**config.mk**
```make
export PLATFORM = ihp-sg13g2
export DESIGN_NAME = adder_4bit
export DESIGN_NICKNAME = d
export VERILOG_FILES = /design/src/rtl/adder_4bit.sv
export SDC_FILE = /design/constraint.sdc
export NUM_CORES = 1
export LEC_CHECK = 0
export ABC_AREA = 1
export BUFFER_PORTS_ARGS = -buffer_cell sg13g2_buf_4
export CAP_MARGIN = 20
export CORE_AREA = 20 20 83 86
export CTS_CLUSTER_DIAMETER = 60
export DETAILED_ROUTE_END_ITERATION = 8
export DIE_AREA = 0 0 103 106
export SETUP_SLACK_MARGIN = 0.02
export SYNTH_ARGS = -nofsm -noshare
export SYNTH_HDL_FRONTEND = slang
export SYNTH_SLANG_ARGS = --single-unit
```
**constraint.sdc**
```tcl
create_clock -name clk -period 1.05 [get_ports clk]
set_clock_uncertainty 0.05 [all_clocks]
set_input_delay 0.2625 -clock clk [delete_from_list [all_inputs] [get_ports clk]]
set_output_delay 0.2625 -clock clk [all_outputs]
set_load 0.005 [all_outputs]
```
**src/rtl/adder_4bit.sv**
```systemverilog
// Registered ripple-carry adder, one-cycle latency, valid-qualified.
// Define ADDER_4BIT_SUB_EN to add a sub port (a - b via a + ~b + 1).
module adder_4bit #(
  parameter int WIDTH = 4
) (
  input  logic             clk,
  input  logic             rst_n,
  input  logic [WIDTH-1:0] a,
  input  logic [WIDTH-1:0] b,
  input  logic             carry_in,
`ifdef ADDER_4BIT_SUB_EN
  input  logic             sub,
`endif
  input  logic             in_valid,
  output logic [WIDTH-1:0] sum,
  output logic             carry_out,
  output logic             overflow,
  output logic             out_valid
);

  logic [WIDTH-1:0] bx;
  logic [WIDTH-1:0] s;
  logic [WIDTH:0]   c;

`ifdef ADDER_4BIT_SUB_EN
  assign bx   = b ^ {WIDTH{sub}};
  assign c[0] = carry_in ^ sub;
`else
  assign bx   = b;
  assign c[0] = carry_in;
`endif

  for (genvar i = 0; i < WIDTH; i++) begin : g_fa
    assign s[i]   = a[i] ^ bx[i] ^ c[i];
    assign c[i+1] = (a[i] & bx[i]) | (c[i] & (a[i] ^ bx[i]));
  end

  // Result register: reset wins, accept loads, idle holds data.
  always_ff @(posedge clk) begin
    if (!rst_n) begin
      sum       <= '0;
      carry_out <= 1'b0;
      overflow  <= 1'b0;
      out_valid <= 1'b0;
    end else if (in_valid) begin
      sum       <= s;
      carry_out <= c[WIDTH];
      overflow  <= c[WIDTH] ^ c[WIDTH-1];
      out_valid <= 1'b1;
    end else begin
      out_valid <= 1'b0;
    end
  end

endmodule

```
Word level (Yosys, flattened, before mapping)

Index checks and enable logic that the tools add are counted.

Word-level logic and storage cells: 26
Bits in writable memories: 0
Output and inout bits: 7
Bits in latches: 0
Memories kept: 0
Input port bits: 12
ROM bits: 0
Register bits after elaboration: 7

$lt $le $gt $ge: 0
$mul: 0
Equal/unequal tests: 0
Shift operators: 0
Add/subtract/negate cells: 0
Reductions and logical operators: 0
Multiplexer cells: 1
Bitwise gates (word level): 21
Div/mod/pow operators: 0

Operator list:

| cell              | number |
|---|---|
| XOR 1 bit         | 9 |
| AND 1 bit         | 8 |
| bitwise OR 1 bit  | 4 |
| two-way mux 1 bit | 1 |

Logic depth before layout (Yosys ltp)

Word-level depth: 10
Gate-level depth with buffers: 9
Mapped depth without buffers: 9

Least setup slack after synthesis

OpenSTA, ideal clock, no wires.

Path kind: input port to flip-flop
Start point: input a[0]
End point: register sum[3]
Setup time: 0.126 ns
Arrival: 0.758 ns
Stages on the path: 8
Required time: 0.874 ns
Slack: 0.116 ns
Path buffers: 0
Path through: nor2_2 -> o21ai_1 -> nand2_1 -> nand2_2 -> nand2_2 -> nand2_2 -> xor2_1 -> a21oi_1

Longest elaborated chain between the ends: 8
Elaborated cells on any way between the ends: 9
Those cells by class: 9 x bitwise

Ends and longest elaborated chain:

| what                   | RTL line | RTL |
|---|---|---|
| start: declaration     | 8        | `input logic [WIDTH-1:0] a,` |
| XOR 1 bit              | 35       | `assign c[i+1] = (a[i] & bx[i]) \| (c[i] & (a[i] ^ bx[i]));` |
| AND 1 bit              | 35       |  |
| bitwise OR 1 bit *     | 35       |  |
| AND 1 bit *            | 35       |  |
| bitwise OR 1 bit *     | 35       |  |
| AND 1 bit *            | 35       |  |
| bitwise OR 1 bit *     | 35       |  |
| XOR 1 bit *            | 34       | `assign s[i] = a[i] ^ bx[i] ^ c[i];` |
| end signal: assignment | 46       | `sum <= s;` |
| end: declaration       | 15       | `output logic [WIDTH-1:0] sum,` |

Mark *: on every way between the ends. The rest lies on a longest branch, timed or not.
A chain may end at the register's enable or synchronous reset.

Worst setup path in the final report

Same ends and word-level chain as after synthesis.

==> out/metrics.csv <==
stage;metric;value;unit
run_status;status;finished, final reports clean;
sta;max-fanout violation count;0;
pwr;Switching Power;0.1146;mW
finish;share of cells above drive strength 1;32.50;%
finish;final net count;93;
global_route;largest net degree at the start of global routing;8;
sta;final setup vio count;0;
logic_synthesis;top cells by count, synth;nand2_1 (10), dfrbpq_1 (7), a21oi_1 (6);
die;Core ar.;3774;µm²
clocking;clk sinks;7;
critical_path;R2R setup slack;0.55;ns
finish;Layout area overhead;47.78;%
place;PortBufs;18;
sta;final worst-path cycle share;84.63;%
sta;Worst-Margin Slew;0.1485;ns
critical_path;CP Capture Point;sum[3];
critical_path;Critical Path Source;a[0];
drt;Vias/cell;4.363;
global_route;GRT Total Usage;2.100;%
critical_path;Worst EP arrival;0.86;ns
worst_hold_path;Hold Path Class;in -> reg;
die;starting density of the core;19.52;%
die;die extent in x;103;µm
logic_synthesis;Synth cell types;15;
logic_synthesis;most common cell in the netlist;nand2_1;
sta;Worst slew margin;94.08;%
logic_synthesis;Yosys top cell area share;46.55;%
clocking;hold_buf cts;0;
pwr;Internal Power;0.5087;mW
logic_synthesis;Seq cells post-synth;7;
sta;Fin Hold WS;0.2217;ns
sta;setup slack after layout;0.1614;ns
clocking;Post-CTS Resized;0;
logic_synthesis;synthesized area per cell;14.73;µm²
pwr;sequential share of power;62.7;%
pwr;Comb pwr share;18.4;%
clocking;# Post-CTS Setup Buffers;0;
drt;total length of routed wires;1467;µm
sta;unrepaired setup endpoints after global routing;false;
critical_path;worst r2r src;overflow;
pwr;LEAKAGE;172.0;nW
place;pre-CTS setup slack;-0.008869;ns
pwr;Peak supply drop;1.767;mV
logic_synthesis;Mapped Area;736.6;µm²
clocking;Worst-Skew Late Latency;0.15;ns
critical_path;kind of end point of the critical path;flip-flop;
die;FP Rows;16;
place;Placed Area;1056;µm²
critical_path;Worst Reg-to-Reg Cells;2;
pwr;Power Density;572.8;nW/µm²
clocking;CTS buffer count;3;
critical_path;Worst R2R End;overflow;
drt;DRC viols;0;
drt;DR iter-0 viols;27;
place;Routability Congestion;0.5130;
clocking;CTS clock-pin slew for the worst setup and hold paths;0.05;ns
drt;drt wl/cell;18.34;µm
logic_synthesis;Seq/Total Area, Yosys;46.55;%
pwr;Sw Ratio;18.38;%
global_route;number of global-route vias before repair;404;
global_route;gr ovfl total;0;
sta;setup_tns;0;ns
place;DP HPWL;1281;µm
critical_path;crit-path max FO;2;
sta;Fin. Hold Viols;0;
clocking;CTS tree;built;
clocking;buffer depth of the longest clock path;2;
finish;post-route cell area;1089;µm²
sta;Max Slew Vio Count;0;
die;I/O pin cnt;19;
clocking;CTS root buf;buf_2;
sta;post-layout min period;0.8886;ns
logic_synthesis;Area contributors post-synth;dfrbpq_1 (47%), nand2_1 (9.9%), a21oi_1 (7.4%), o21ai_1 (6.2%), xnor2_1 (5.9%);
global_route;antenna violations before repair;0;
global_route;first-pass GRT wire length;2440;µm
sta;Fmax;1125;MHz
drt;Pre-antenna DRT Iters;2;
logic_synthesis;Mapped Cells;50;
critical_path;CP Class;in -> reg;
drt;Vias;349;
finish;ANT cells;0;
logic_synthesis;top_reg_cell synth;dfrbpq_1;
critical_path;Worst Path Required;1.03;ns
die;Die H;106;µm
drt;Post-DRT Antenna Nets;0;
logic_synthesis;Synthesis Warnings;1;
clocking;H-tree depth;1;
die;tap cells;0;
die;die area;10920;µm²
pwr;clock power share;18.9;%
logic_synthesis;leading area contributor after synthesis;dfrbpq_1;
critical_path;Startpoint Class;primary input;
run;Max Cap Viol;0;
==> routing by layer <==
layer / GRT usage, % / routed length (µm)
Metal5: 0 / 0
Metal4: 0 / 0
Metal2: 5.241 / 818
Metal3: 3.423 / 649
==> flip-flops by register name, summed over array words and instances, names as in the netlist <==
signal	count
overflow	1
sum	4
out_valid	1
carry_out	1
==> cell usage in the layout (no fill, tap or decap) <==
| cell | instances |
|---|---|
| buf_1 | 3 |
| buf_2 | 3 |
| dfrbpq_1 | 7 |
| nor2b_1 | 1 |
| nand2_1 | 10 |
| xnor2_1 | 3 |
| nor2_2 | 1 |
| xor2_1 | 3 |
| a21oi_1 | 6 |
| buf_4 | 18 |
| o21ai_1 | 5 |
| inv_4 | 1 |
| inv_1 | 5 |
| nor2_1 | 1 |
| nand2_2 | 3 |
| nand3_1 | 3 |
| tiehi | 7 |
==> per-stage QoR <==
stage | power [mW] | cells | utilization, %
after CTS | 0.6322 | 80 | 28.85
after floorplan | 0.4467 | 56 | -
final | 0.6235 | 80 | 28.85
after detailed placement | 0.5127 | 76 | 27.98
after global placement | 0.5104 | 76 | 27.98
after global routing | 0.6540 | 80 | 28.85
==> layout make-up <==
cell class	instances	area (µm²)
multi-input combinational	36	346.6
fill	272	2685
inverter	5	32.66
tie	7	50.80
clock buffer	3	27.22
sequential	7	342.9
timing repair buffer	21	283.0
clock inverter	1	5.443
==> power groups by stage <==
stage               combinational [mW]  clock [mW]  sequential [mW]
finish                           0.115       0.118            0.391
global route                     0.129       0.133            0.392
CTS                              0.117       0.124            0.391
detailed placement               0.117           0            0.395
global placement                 0.115           0            0.395
floorplan                       0.0522           0            0.394
==> cells by family after synthesis <==
logic type,synth area share (%)
and+or+nand+nor,21.67
AOI/OAI and AO/OA,13.55
xor gates and xnor gates,11.82
buffers and inverters,5.419
DFF,46.55
other,0.9852
==> worst min-delay path by stage <==
stage          slack [ns]  startpoint  cells after the start         to
4_1_cts              0.22    in_valid                      3  out_valid
6_report             0.22    in_valid                      3  out_valid
3_5_place_dp         0.25   carry_out                      2  carry_out
2_1_floorplan        0.23   carry_out                      2  carry_out
3_3_place_gp         0.24    overflow                      2   overflow
5_1_grt              0.23    in_valid                      3  out_valid
==> critical path, stage by stage <==
cell and delay (ns):
buf_4 0.07, nor2_2 0.04, o21ai_1 0.10, nand2_1 0.08, nand2_2 0.05, nand2_2 0.06, nand2_2 0.05, xor2_1 0.10
a21oi_1 0.06
Note: power is estimated with default switching activity, not from simulation.
